File: config.mk
export PLATFORM = ihp-sg13g2
export DESIGN_NAME = handshake_skid_ready_slice
export DESIGN_NICKNAME = d
export VERILOG_FILES = /design/src/rtl/handshake_pkg.sv /design/src/rtl/handshake_en_reg.sv /design/src/rtl/handshake_skid_ready_slice.sv
export SDC_FILE = /design/constraint.sdc
export NUM_CORES = 1
export LEC_CHECK = 0
export ABC_AREA = 1
export BUFFER_PORTS_ARGS = -buffer_cell sg13g2_buf_2
export CAP_MARGIN = 20
export CORE_UTILIZATION = 49
export DETAILED_ROUTE_END_ITERATION = 7
export PLACE_DENSITY_LB_ADDON = 0.15
export SLEW_MARGIN = 30
export SYNTH_ARGS = -nofsm -noshare
export SYNTH_HDL_FRONTEND = slang
export SYNTH_SLANG_ARGS = --single-unit
File: constraint.sdc
create_clock -name clk -period 1 [get_ports clk]
set_clock_uncertainty 0.2 [all_clocks]
set_input_delay 0.1 -clock clk [delete_from_list [all_inputs] [get_ports clk]]
set_output_delay 0.1 -clock clk [all_outputs]
set_load 0.005 [all_outputs]
File: src/rtl/handshake_pkg.sv
// Shared constants for the valid/ready register slice: state codes and default payload width.
// The state codes double as the occupancy output encoding.
package handshake_pkg;

   localparam int DEFAULT_WORD_WIDTH = 8;

   // Each state code equals the number of words held.
   localparam logic [1:0] ST_EMPTY = 2'd0;
   localparam logic [1:0] ST_BUSY  = 2'd1;
   localparam logic [1:0] ST_FULL  = 2'd2;

endpackage

File: src/rtl/handshake_en_reg.sv
// Payload register with load enable and synchronous active-low clear.
// Used as both the output register and the skid register of the slice.
module handshake_en_reg #(
   parameter int WIDTH = 8
) (
   input  logic             clk,
   input  logic             rst_n,
   input  logic             en_i,
   input  logic [WIDTH-1:0] d_i,
   output logic [WIDTH-1:0] q_o
);

   logic [WIDTH-1:0] data_q;

   // NOTE: clocked state uses non-blocking assignments so every flop samples pre-edge values.
   always_ff @(posedge clk) begin
      if (!rst_n)    data_q <= '0;
      else if (en_i) data_q <= d_i;
   end

   assign q_o = data_q;

endmodule

File: src/rtl/handshake_skid_ready_slice.sv
// Full valid/ready register slice: all outputs come from flops, and a one-entry skid
// register catches the word accepted in the cycle before registered up_ready falls.
module handshake_skid_ready_slice
   import handshake_pkg::*;
#(
   parameter int WORD_WIDTH = DEFAULT_WORD_WIDTH
) (
   input  logic                  clk,
   input  logic                  rst_n,
   input  logic                  up_valid,
   input  logic [WORD_WIDTH-1:0] up_data,
   output logic                  up_ready,
   output logic                  down_valid,
   output logic [WORD_WIDTH-1:0] down_data,
   input  logic                  down_ready,
   output logic [1:0]            occupancy
);

   logic [1:0]            state_q, state_d;
   logic                  up_ready_q;
   logic                  down_valid_q;
   logic                  out_load, skid_load;
   logic [WORD_WIDTH-1:0] out_d;
   logic [WORD_WIDTH-1:0] skid_q;
   logic                  ins, rem;

   assign ins = up_valid & up_ready_q;
   assign rem = down_valid_q & down_ready;

   // NOTE: every always_comb output gets a default first so no path leaves it unassigned (no latch).
   always_comb begin
      state_d   = state_q;
      out_load  = 1'b0;
      skid_load = 1'b0;
      case (state_q)
         ST_EMPTY: begin
            if (ins) begin
               out_load = 1'b1;
               state_d  = ST_BUSY;
            end
         end
         ST_BUSY: begin
            if (ins && rem) begin
               out_load = 1'b1;
            end else if (ins) begin
               skid_load = 1'b1;
               state_d   = ST_FULL;
            end else if (rem) begin
               state_d = ST_EMPTY;
            end
         end
         ST_FULL: begin
            if (rem) begin
               out_load = 1'b1;
               state_d  = ST_BUSY;
            end
         end
         default: state_d = ST_EMPTY;
      endcase
   end

   // In FULL the output register refills from the skid; otherwise from upstream.
   assign out_d = (state_q == ST_FULL) ? skid_q : up_data;

   always_ff @(posedge clk) begin
      if (!rst_n) begin
         state_q      <= ST_EMPTY;
         up_ready_q   <= 1'b0;
         down_valid_q <= 1'b0;
      end else begin
         state_q      <= state_d;
         up_ready_q   <= (state_d != ST_FULL);
         down_valid_q <= (state_d != ST_EMPTY);
      end
   end

   handshake_en_reg #(.WIDTH(WORD_WIDTH)) u_out_reg (
      .clk   (clk),
      .rst_n (rst_n),
      .en_i  (out_load),
      .d_i   (out_d),
      .q_o   (down_data)
   );

   handshake_en_reg #(.WIDTH(WORD_WIDTH)) u_skid_reg (
      .clk   (clk),
      .rst_n (rst_n),
      .en_i  (skid_load),
      .d_i   (up_data),
      .q_o   (skid_q)
   );

   assign up_ready   = up_ready_q;
   assign down_valid = down_valid_q;
   assign occupancy  = state_q;

endmodule

# Word level (Yosys, flattened, before mapping)
# Index checks and enable logic that the tools add are counted.
# word_totals
ff_bits	20
latchBits	0
ram_bits	0
mem_bits_ro	0
inputBits	12
out_inout_bits	12
elab_cells	26
n_memories	0
# classes
addsub	0
mul	0
div_mod_pow	0
magnitude_cmp	0
n_eq_ne	3
shift	0
n_mux	13
n_bitwise	2
reduce_logical	3
# op_table
op	n
2-bit 2-to-1 mux	5
8-bit 2-to-1 mux	1
2-bit case mux with 3 select lines	1
1-bit 2-to-1 mux	5
1-bit case mux with 3 select lines	1
1-bit bitwise AND	2
2-bit by 1-bit == test with 1-bit output, second input constant	1
2-bit == test, second input constant	1
2-bit zero test	1
2-bit != test, second input constant	1
2-bit nonzero test	1
1-bit logical AND	1

# Depth between registers and ports, before layout
# Gate-level depths: netlist (run 1).
# depth
word_depth	6
depth_mapped	9
depth_no_buf	9

# Cells and area by module
# A second synthesis (run 1) with hierarchy kept.
# hier_totals
hier_cells	154
hier_area_um2	2297.0
# by_module_without_submodules
module	instances	cells_each	area_per_inst_um2	seq_area_each_um2
handshake_en_reg	2	59	870.9	391.9
handshake_skid_ready_slice	1	36	555.2	196.0

# Worst setup path after synthesis (run 1)
# No wires, ideal clock.
# synth_timing
kind	reg-to-reg
from	reg state_q[0], in the netlist occupancy[0]
to	reg u_skid_reg.data_q[6], in the netlist u_skid_reg.q_o[6]
setup_ns	0.122
t_arrival_ns	0.715
required_time_ns	0.678
setup_slack_ns	-0.037
path_stages_with_launch	8
path_buffers	1
synth_period_minus_slack_ns	1.037
cell_sequence	dfrbpq_1 > inv_4 > nor2_2 > and2_1 > nand2_2 > buf_8 > o21ai_1 > a21oi_1
# synth_via
elab_chain_cells	2
# synth_rtl
element	line_no	rtl
from (decl)	handshake_skid_ready_slice.sv:19	logic [1:0] state_q, state_d;
from (signal assigned)	handshake_skid_ready_slice.sv:71	state_q <= state_d;
2-bit by 1-bit == test with 1-bit output	handshake_skid_ready_slice.sv:35	case (state_q)
1-bit 2-to-1 mux	handshake_skid_ready_slice.sv:35	
to (signal assigned)	handshake_en_reg.sv:18	else if (en_i) data_q <= d_i;
to (decl)	handshake_en_reg.sv:13	logic [WIDTH-1:0] data_q;
# Every way passes these cells.
# A chain may end at the register's enable or synchronous reset.

# Worst setup path after layout (run 1)
# layout_timing
from	reg up_ready_q, in the netlist up_ready
to	reg u_out_reg.data_q[4], in the netlist u_out_reg.q_o[4]
# layout_via
elab_chain_cells	4
word_cells_on_any_way	5
cone_classes	3 x mux; 1 x bitwise; 1 x reduce/logical
# layout_rtl
element	line_no	rtl
from (decl)	handshake_skid_ready_slice.sv:20	logic up_ready_q;
from (signal assigned)	handshake_skid_ready_slice.sv:72	up_ready_q <= (state_d != ST_FULL);
1-bit bitwise AND (*)	handshake_skid_ready_slice.sv:27	assign ins = up_valid & up_ready_q;
1-bit logical AND	handshake_skid_ready_slice.sv:43	if (ins && rem) begin
1-bit 2-to-1 mux	handshake_skid_ready_slice.sv:43	
1-bit case mux with 3 select lines (*)	handshake_skid_ready_slice.sv:35	
to (signal assigned)	handshake_en_reg.sv:18	
to (decl)	handshake_en_reg.sv:13	
# Mark *: on every way between the ends. The rest lies on a longest branch, timed or not.

==> results of run 1 <==
## per-stage QoR
step	TNS, ns	utilization
5_1_grt	-2.50	0.698
6_report	-1.17	0.698
2_1_floorplan	-0.0644	-
3_5_place_dp	-0.687	0.620
4_1_cts	-0.920	0.684
3_3_place_gp	-0.154	0.620
## layer usage
layer	track usage	part of all wire	vias to the layer above
Metal3	0.0894	0.43	17
Metal2	0.137	0.55	376
Metal4	0	0.021	0
Metal5	0	0	-
Metal1	-	-	547
## what timing repair did
action,CTS,global route
resized for setup,3,8
pin swaps,12,3
hold buffers,8,1
hold endpoints to repair,20,3
setup buffers,3,1
endpoints found under the setup margin,18,18
## registers in the layout (all words and copies together), names as in the netlist
register,cells
down_valid,1
up_ready,1
occupancy,2
u_skid_reg.q_o,8
u_out_reg.q_o,8
## layout make-up
cell class | instances | area [um2]
fillers | 201 | 1140
repair buffers | 56 | 572
flip-flops and latches | 20 | 985
inverters | 19 | 114
multi-input cells | 81 | 751
tie cells | 20 | 145
clock buffers | 8 | 67.1
## cells by family (layout without fill, tap and decap cells)
group / Yosys count / count (layout) / synth area share
other: 1 / 20 / 0.00377
buffers and inverters: 24 / 83 / 0.113
flip-flops: 20 / 20 / 0.508
AO/OA/AOI/OAI: 25 / 25 / 0.118
AND/OR/NAND/NOR: 56 / 56 / 0.257
## power by group through the flow
stage               sequential, mW  combinational [mW]  clock, mW
CTS                           1.14               0.203      0.325
global placement              1.16               0.175          0
finish                        1.15               0.213      0.310
floorplan                     1.16               0.115          0
detailed placement            1.16               0.178          0
global route                  1.15               0.239      0.360
## Yosys cell counts
library cell  count  area, um2
dfrbpq_1         20        980
nand3b_1          3       38.1
inv_4             2       21.8
tiehi             1       7.26
nor2_2            1       10.9
buf_8             4       94.3
o21ai_1           8       72.6
nand3_1           7       63.5
nor2b_2           2       25.4
nand2_2           7       76.2
a21oi_1          17        154
buf_2             1       9.07
nor2_1            8       58.1
nand2_1          19        138
inv_1            17       92.5
nand2b_1          1       9.07
nor2b_1           6       54.4
and2_1            1       9.07
and3_1            1       12.7
## worst paths after layout
kind	start	end	slack, ns	cells after the start
max reg2reg	up_ready	u_out_reg.q_o[4]	-0.08	7
min	down_ready	up_ready	-0.03	4
max	up_ready	u_out_reg.q_o[4]	-0.08	7
min reg2reg	u_skid_reg.q_o[6]	u_skid_reg.q_o[6]	0.10	2
## worst max-delay path, delay by kind of cell (launching register included)
| family | cells | cell delay (ns) |
|---|---|---|
| simple gates | 5 | 0.42 |
| flops | 1 | 0.20 |
| buf+inv | 2 | 0.15 |
==> flow_metrics.env, run 1 <==
export IMPL_holdWs_ns=-0.0334
export IMPL_worstPathCellList="nand2_2 > inv_4 > nand3b_1 > buf_1 > nand2_2 > nand2_2 > nor2b_1"
export IMPL_nets=215
export IMPL_p_per_area_mw_per_mm2=633
export IMPL_cts_max_path_buffers=2
export IMPL_rows=16
export IMPL_fp_dieH_um=97.7
export IMPL_grt_pass1_vias=963
export IMPL_p_total_mw=1.67
export IMPL_drcViolationCount=0
export IMPL_clk_latency_ns=0.20
export IMPL_comb_power_share=0.127
export IMPL_grtUsageTotal=0.0552
export IMPL_clockRootBuffer="buf_2"
export IMPL_dp_cells=183
export IMPL_globalRoute_totalOverflow=0
export IMPL_clkPwrFrac=0.186
export IMPL_fin_cells=204
export IMPL_vdd_ir_drop_max_v=0.00392
export IMPL_intPower_mw=1.38
export IMPL_avgSynthCellArea_um2=15.3
export IMPL_cts_tree="done"
export IMPL_metal3_length_um=1430
export IMPL_ios=24
export IMPL_wl_metal2_um=1840
export IMPL_hold_viol=1
export IMPL_end_kind="register"
export IMPL_ys_warnings_count=1
export IMPL_drv_fanout=0
export IMPL_cp_slowest_cell="dfrbpq_2"
export IMPL_vias_per_cell=4.61
export IMPL_p_seq_frac=0.687
export IMPL_grt_max_degree=9
export IMPL_area_growth_pct=36.7
export IMPL_io_buffer_count=23
export IMPL_die_width_um=97.7
export IMPL_tapCellCount=0
export IMPL_final_common_cell="buf_2"
export IMPL_cap_viol_max_count=0
export IMPL_crit_type="register to register"
export IMPL_tightestPinTransition_ns=0.141
export IMPL_crit_fanout=8
export IMPL_drive_above_1_share=0.279
export IMPL_clock_sinks=20
export IMPL_failed_checks="hold timing, setup timing"
export IMPL_cp_required_ns=0.90
export IMPL_antenna_found_initial=0
export IMPL_wl_um=3340
export IMPL_wire_per_inst_um=16.4
export IMPL_core_area_mm2=0.00377
export IMPL_crit_top_cell="nand2_2"
export IMPL_switching_power_mw=0.289
export IMPL_final_area_mm2=0.00263
export IMPL_antennaDiodeCount=0
export IMPL_synth_area_mm2=0.00193
export IMPL_cp_start_kind="register"
export IMPL_cts_made_buffers=5
export IMPL_rsz0062_at_grt="yes"
export IMPL_setup_ws_ns=-0.0792
export IMPL_yosysUniqueCellTypes=19
export IMPL_drt_antenna_violating_nets=0
export IMPL_synth_seq_area_share=0.508
export IMPL_wl_metal4_um=70
export IMPL_first_pass_iters=4
export IMPL_min_period_ns=1.08
export IMPL_slew_headroom=0.944
export IMPL_clk_pin_slew_ns=0.06
export IMPL_grt_pass1_wl_um=5520
export IMPL_vias=940
export IMPL_globalplace_congestion=0.473
export IMPL_p_leak_nw=85.5
export IMPL_min_path_type="input pin to register"
export IMPL_switching_share=0.173
export IMPL_max_stage_delay_ns=0.20
export IMPL_status="finished with violations"
export IMPL_dp_worst_setup_slack_ns=-0.0655
export IMPL_dpl_cell_area_mm2=0.00234
export IMPL_fmax_mhz=927
export IMPL_synth_cells=126
export IMPL_dr_first_iter_drc_count=31
export IMPL_die_area_mm2=0.00955
export IMPL_layout_common_cells="buf_2 (30), buf_1 (21), tiehi (20)"
export IMPL_htreeDepth=2
export IMPL_drv_slew=0
export IMPL_finalCritPeriodShare=1.08
export IMPL_place_hpwl_um=2460
export IMPL_finalSetupViolCount=17
export IMPL_start_util=0.511
export IMPL_synth_seq_cells=20
export IMPL_critical_path_arrival_ns=0.98
Note: power is estimated with default switching activity, not from simulation.
==> run 2, diff against run 1 <==
--- a/config.mk
+++ b/config.mk
@@ -10,8 +10,9 @@
 export CAP_MARGIN = 20
 export CORE_UTILIZATION = 49
 export DETAILED_ROUTE_END_ITERATION = 7
+export GPL_TIMING_DRIVEN = 0
 export PLACE_DENSITY_LB_ADDON = 0.15
-export SLEW_MARGIN = 30
+export SLEW_MARGIN = 20
 export SYNTH_ARGS = -nofsm -noshare
 export SYNTH_HDL_FRONTEND = slang
 export SYNTH_SLANG_ARGS = --single-unit
==> flow_metrics.env, run 2 (synthesized netlist as in run 1, its figures left out) <==
export IMPL_cts_max_path_buffers=2
export IMPL_area_growth_pct=44.8
export IMPL_crit_type="register to register"
export IMPL_core_area_mm2=0.00377
export IMPL_place_hpwl_um=2580
export IMPL_switching_share=0.179
export IMPL_die_area_mm2=0.00955
export IMPL_layout_common_cells="buf_2 (29), tiehi (20), inv_1 (17), dfrbpq_1 (17), nand2_2 (15)"
export IMPL_clk_latency_ns=0.20
export IMPL_antenna_found_initial=0
export IMPL_cp_slowest_cell="dfrbpq_2"
export IMPL_clkPwrFrac=0.185
export IMPL_crit_fanout=8
export IMPL_critical_path_arrival_ns=0.99
export IMPL_vias_per_cell=4.94
export IMPL_cap_viol_max_count=0
export IMPL_final_common_cell="buf_2"
export IMPL_tapCellCount=0
export IMPL_busiest_layer="Metal2"
export IMPL_fp_dieH_um=97.7
export IMPL_worstPathCellList="nand2_2 > inv_4 > nand3b_1 > buf_8 > buf_16 > nand3_1 > nand2_1 > nand2b_1"
export IMPL_rows=16
export IMPL_cp_start_kind="register"
export IMPL_end_kind="register"
export IMPL_min_period_ns=1.10
export IMPL_vdd_ir_drop_max_v=0.00716
export IMPL_gr_usage_metal3=0.0921
export IMPL_wl_metal4_um=107
export IMPL_clockRootBuffer="buf_2"
export IMPL_multiInputGateArea_um2=795
export IMPL_grt_use_metal4=0.000524
export IMPL_slew_headroom=0.933
export IMPL_final_area_mm2=0.00279
export IMPL_ios=24
export IMPL_drcViolationCount=0
export IMPL_min_path_type="input pin to register"
export IMPL_comb_power_share=0.143
export IMPL_wl_metal2_um=1980
export IMPL_grt_pass1_wl_um=5990
export IMPL_first_pass_iters=4
export IMPL_antennaDiodeCount=0
export IMPL_dr_first_iter_drc_count=64
export IMPL_fmax_mhz=908
export IMPL_p_leak_nw=80.9
export IMPL_switching_power_mw=0.304
export IMPL_rsz0062_at_grt="yes"
export IMPL_tightestPinTransition_ns=0.167
export IMPL_p_seq_frac=0.672
export IMPL_fill_cells=177
export IMPL_cts_made_buffers=5
export IMPL_clock_sinks=20
export IMPL_drv_fanout=0
export IMPL_metal3_length_um=1580
export IMPL_drt_antenna_violating_nets=0
export IMPL_nets=211
export IMPL_grtUsageTotal=0.0602
export IMPL_globalRoute_totalOverflow=0
export IMPL_wl_um=3660
export IMPL_grt_pass1_vias=1033
export IMPL_start_util=0.511
export IMPL_globalplace_congestion=0.469
export IMPL_p_total_mw=1.70
export IMPL_dpl_cell_area_mm2=0.00231
export IMPL_wire_per_inst_um=18.3
export IMPL_status="finished with violations"
export IMPL_tns_ns=-1.40
export IMPL_seq_area_um2=985
export IMPL_startpoint="up_ready"
export IMPL_htreeDepth=2
export IMPL_cts_tree="done"
export IMPL_holdWs_ns=-0.0823
export IMPL_hold_depth=3
export IMPL_clk_pin_slew_ns=0.06
export IMPL_setup_ws_ns=-0.101
export IMPL_crit_end="down_valid"
export IMPL_vias=987
export IMPL_drive_above_1_share=0.345
export IMPL_max_stage_delay_ns=0.20
export IMPL_cp_depth=8
export IMPL_cts_hold_buf=9
export IMPL_finalSetupViolCount=18
export IMPL_cp_num_buf_inv=3
export IMPL_worstRegToRegCells=8
export IMPL_grt_max_degree=9
export IMPL_r2r_end="down_valid"
export IMPL_failed_checks="hold timing, setup timing"
export IMPL_cpLargestDelayFamily="simple AND/OR/NAND/NOR gates"
export IMPL_io_buffer_count=22
export IMPL_drv_slew=0
export IMPL_global_route_usage_metal2=0.157
export IMPL_p_per_area_mw_per_mm2=611
export IMPL_finalCritPeriodShare=1.10
export IMPL_dp_worst_setup_slack_ns=-0.218
export IMPL_rrSetupSlack_ns=-0.10
export IMPL_die_width_um=97.7
export IMPL_r2r_start="up_ready"
export IMPL_hold_viol=1
export IMPL_cp_required_ns=0.89
export IMPL_intPower_mw=1.40
==> run 2: cell type report <==
type | count | area share
timing repair buffer | 47 | 0.208
sequential | 20 | 0.353
buffer | 5 | 0.0371
multi-input combinational | 81 | 0.285
clock buffer | 8 | 0.0241
inverter | 19 | 0.0410
tie | 20 | 0.0520
==> run 2: routing by layer <==
layer | up-vias | share of wire
Metal1 | 537 | -
Metal2 | 428 | 0.54
Metal3 | 22 | 0.43
Metal4 | 0 | 0.029
Metal5 | - | 0
==> run 2: worst min path at each step <==
stage / slack, ns / start / endpoint
after global placement: 0.08 / rst_n / u_skid_reg.q_o[1]
after detailed placement: 0.07 / rst_n / u_skid_reg.q_o[2]
after global routing: -0.10 / down_ready / up_ready
after floorplan: 0.04 / up_data[7] / u_skid_reg.q_o[7]
final: -0.08 / down_ready / up_ready
after CTS: -0.09 / down_ready / up_ready
==> run 2: power groups by stage <==
stage	registers, mW	logic [mW]	clock network [mW]
6_report	1.15	0.243	0.316
3_3_place_gp	1.16	0.175	0
4_1_cts	1.14	0.237	0.324
2_1_floorplan	1.16	0.115	0
5_1_grt	1.14	0.270	0.366
3_5_place_dp	1.16	0.182	0
==> run 2: metrics by stage <==
stage          cells  utilization
4_1_cts          200        0.734
3_3_place_gp     167        0.601
2_1_floorplan    145            -
6_report         200        0.739
5_1_grt          200        0.739
3_5_place_dp     173        0.613
==> run 2: what timing repair did <==
action / CTS / global route
resized for setup: 26 / 7
pin swaps: 13 / 5
setup buffers: 10 / 0
hold endpoints to repair: 17 / 2
endpoints found under the setup margin: 18 / 19
==> run 2: tightest hold or removal path, stage by stage <==
cell	delay, ns
buf_2	0.06
nand2_1	0.07
a21oi_1	0.07
==> run 3, diff against run 2 <==
--- a/config.mk
+++ b/config.mk
@@ -5,10 +5,9 @@
 export SDC_FILE = /design/constraint.sdc
 export NUM_CORES = 1
 export LEC_CHECK = 0
-export ABC_AREA = 1
 export BUFFER_PORTS_ARGS = -buffer_cell sg13g2_buf_2
 export CAP_MARGIN = 20
-export CORE_UTILIZATION = 49
+export CORE_UTILIZATION = 48
 export DETAILED_ROUTE_END_ITERATION = 7
 export GPL_TIMING_DRIVEN = 0
 export PLACE_DENSITY_LB_ADDON = 0.15
==> flow_metrics.env, run 3 <==
export IMPL_finalSetupViolCount=19
export IMPL_drv_slew=0
export IMPL_grtUsageTotal=0.0581
export IMPL_drive_above_1_share=0.302
export IMPL_cp_required_ns=0.88
export IMPL_fin_util=0.718
export IMPL_fmax_mhz=797
export IMPL_cts_tree="done"
export IMPL_drcViolationCount=0
export IMPL_synth_comb_area_leader="simple AND/OR/NAND/NOR gates"
export IMPL_wl_um=3670
export IMPL_fp_dieH_um=97.2
export IMPL_cp_start_kind="register"
export IMPL_synth_cells=106
export IMPL_area_growth_pct=44.9
export IMPL_grt_pass1_vias=987
export IMPL_globalRoute_totalOverflow=0
export IMPL_vdd_ir_drop_max_v=0.00794
export IMPL_yosysTopAreaCell="dfrbpq_1"
export IMPL_synth_seq_area_share=0.528
export IMPL_nets=193
export IMPL_cp_num_buf_inv=3
export IMPL_wire_per_inst_um=20.1
export IMPL_tightestPinTransition_ns=0.170
export IMPL_p_per_area_mw_per_mm2=613
export IMPL_drv_fanout=0
export IMPL_clk_pin_slew_ns=0.06
export IMPL_finalCritPeriodShare=1.25
export IMPL_clockRootBuffer="buf_2"
export IMPL_wl_metal4_um=129
export IMPL_avgSynthCellArea_um2=17.5
export IMPL_grt_max_degree=9
export IMPL_failed_checks="hold timing, setup timing"
export IMPL_cp_depth=7
export IMPL_ys_warnings_count=1
export IMPL_place_hpwl_um=2520
export IMPL_clk_latency_ns=0.19
export IMPL_drt_antenna_violating_nets=0
export IMPL_cts_max_path_buffers=2
export IMPL_core_area_mm2=0.00374
export IMPL_max_stage_delay_ns=0.21
export IMPL_tapCellCount=0
export IMPL_dr_first_iter_drc_count=41
export IMPL_yosysMostFrequentCell="dfrbpq_1"
export IMPL_hold_depth=3
export IMPL_synthMuxAreaShare=0.0782
export IMPL_layout_common_cells="buf_2 (33), tiehi (20), dfrbpq_1 (17), buf_1 (14)"
export IMPL_ios=24
export IMPL_ys_top_cells_by_area="dfrbpq_1 (53%), mux2_1 (7.8%), nand2_1 (7.0%)"
export IMPL_synth_seq_cells=20
export IMPL_crit_type="register to register"
export IMPL_vias_per_cell=5.24
export IMPL_fin_cells=182
export IMPL_first_pass_iters=4
export IMPL_holdWs_ns=-0.0546
export IMPL_grt_pass1_wl_um=5890
export IMPL_io_buffer_count=22
export IMPL_crit_fanout=8
export IMPL_rsz0062_at_grt="yes"
export IMPL_die_area_mm2=0.00944
export IMPL_synth_ff_type="dfrbpq_1"
export IMPL_synth_compound_area_share=0.117
export IMPL_synth_commonest_cells="dfrbpq_1 (20), nand2_1 (18), a21oi_1 (10), o21ai_1 (10), nand2b_1 (9)"
export IMPL_cts_made_buffers=5
export IMPL_antennaDiodeCount=0
export IMPL_hold_viol=2
export IMPL_final_area_mm2=0.00269
export IMPL_slew_headroom=0.932
export IMPL_die_width_um=97.2
export IMPL_end_kind="register"
export IMPL_dp_cells=154
export IMPL_clock_sinks=20
export IMPL_cp_slowest_cell="dfrbpq_2"
export IMPL_dp_worst_setup_slack_ns=-0.494
export IMPL_setup_ws_ns=-0.255
export IMPL_synth_area_mm2=0.00186
export IMPL_cap_viol_max_count=0
export IMPL_yosysUniqueCellTypes=21
export IMPL_globalplace_congestion=0.459
export IMPL_htreeDepth=2
export IMPL_final_common_cell="buf_2"
export IMPL_critical_path_arrival_ns=1.13
export IMPL_p_total_mw=1.65
export IMPL_status="finished with violations"
export IMPL_synth_xor_area_frac=0
export IMPL_dpl_cell_area_mm2=0.00227
export IMPL_fill_cells=186
export IMPL_metal3_length_um=1500
export IMPL_cts_hold_buf=9
export IMPL_start_util=0.496
export IMPL_vias=953
export IMPL_synth_simple_area_share=0.218
export IMPL_yosys_area_top_type_share=0.528
export IMPL_wl_metal2_um=2040
export IMPL_worstPathCellList="nand3b_1 > buf_2 > nor3_2 > buf_8 > buf_16 > nand2b_1 > a21oi_1"
export IMPL_antenna_found_initial=0
export IMPL_worstRegToRegCells=7
export IMPL_min_path_type="input pin to register"
export IMPL_rows=16
export IMPL_p_leak_nw=82.5
export IMPL_min_period_ns=1.25
export IMPL_cpLargestDelayFamily="simple AND/OR/NAND/NOR gates"
[run 3: path summary, 6_finish.rpt]
kind                                       start                 to  slack [ns]
worst max-delay path                    up_ready  u_skid_reg.q_o[6]       -0.25
worst min-delay path                  down_ready           up_ready       -0.05
worst max register to register          up_ready  u_skid_reg.q_o[6]       -0.25
worst min register to register  u_out_reg.q_o[6]   u_out_reg.q_o[6]        0.10
[run 3: report_power, final]
part | switching, mW | total (mW) | internal [mW]
logic | 0.0890 | 0.203 | 0.114
registers | 0.0137 | 1.13 | 1.12
clock network | 0.178 | 0.312 | 0.133
total | 0.281 | 1.65 | 1.37
[run 3: kinds of logic after synthesis]
logic type | after synthesis
AO/OA/AOI/OAI | 23
buffers and inverters | 9
flip-flops | 20
multiplexers | 8
other | 1
AND/OR/NAND/NOR | 45
[run 3: layout make-up]
type / instances / area, um2 / area share
buffer: 5 / 70.8 / 0.0263
clock buffer: 8 / 67.1 / 0.0250
inverter: 2 / 10.9 / 0.00405
multi-input combinational: 76 / 807 / 0.300
sequential: 20 / 985 / 0.366
tie: 20 / 145 / 0.0540
timing repair buffer: 51 / 602 / 0.224
[run 3: through the flow]
stage                     hold slack (ns)  TNS, ns
final                             -0.0546    -3.77
after CTS                         -0.0603    -3.11
after floorplan                   0.00321    -1.87
after global placement             0.0791    -3.81
after global routing              -0.0614    -4.95
after detailed placement           0.0822    -6.30
[run 3: timing repair]
action	4_1_cts	5_1_grt
resized for setup	19	5
setup endpoints to repair	18	19
hold endpoints to repair	14	1
pin swaps	16	5
setup buffers	11	2
[run 3: worst register-to-register path, stage by stage (launching register included)]
cell	delay (ns)
dfrbpq_2	0.21
nand3b_1	0.17
buf_2	0.13
nor3_2	0.11
buf_8	0.11
buf_16	0.07
nand2b_1	0.07
a21oi_1	0.05
[run 3: routing by layer]
| layer | up-vias | share of wire | track usage |
|---|---|---|---|
| Metal5 | - | 0 | 0 |
| Metal4 | 0 | 0.035 | 0.00106 |
| Metal3 | 21 | 0.41 | 0.0855 |
| Metal2 | 414 | 0.56 | 0.155 |
| Metal1 | 518 | - | - |
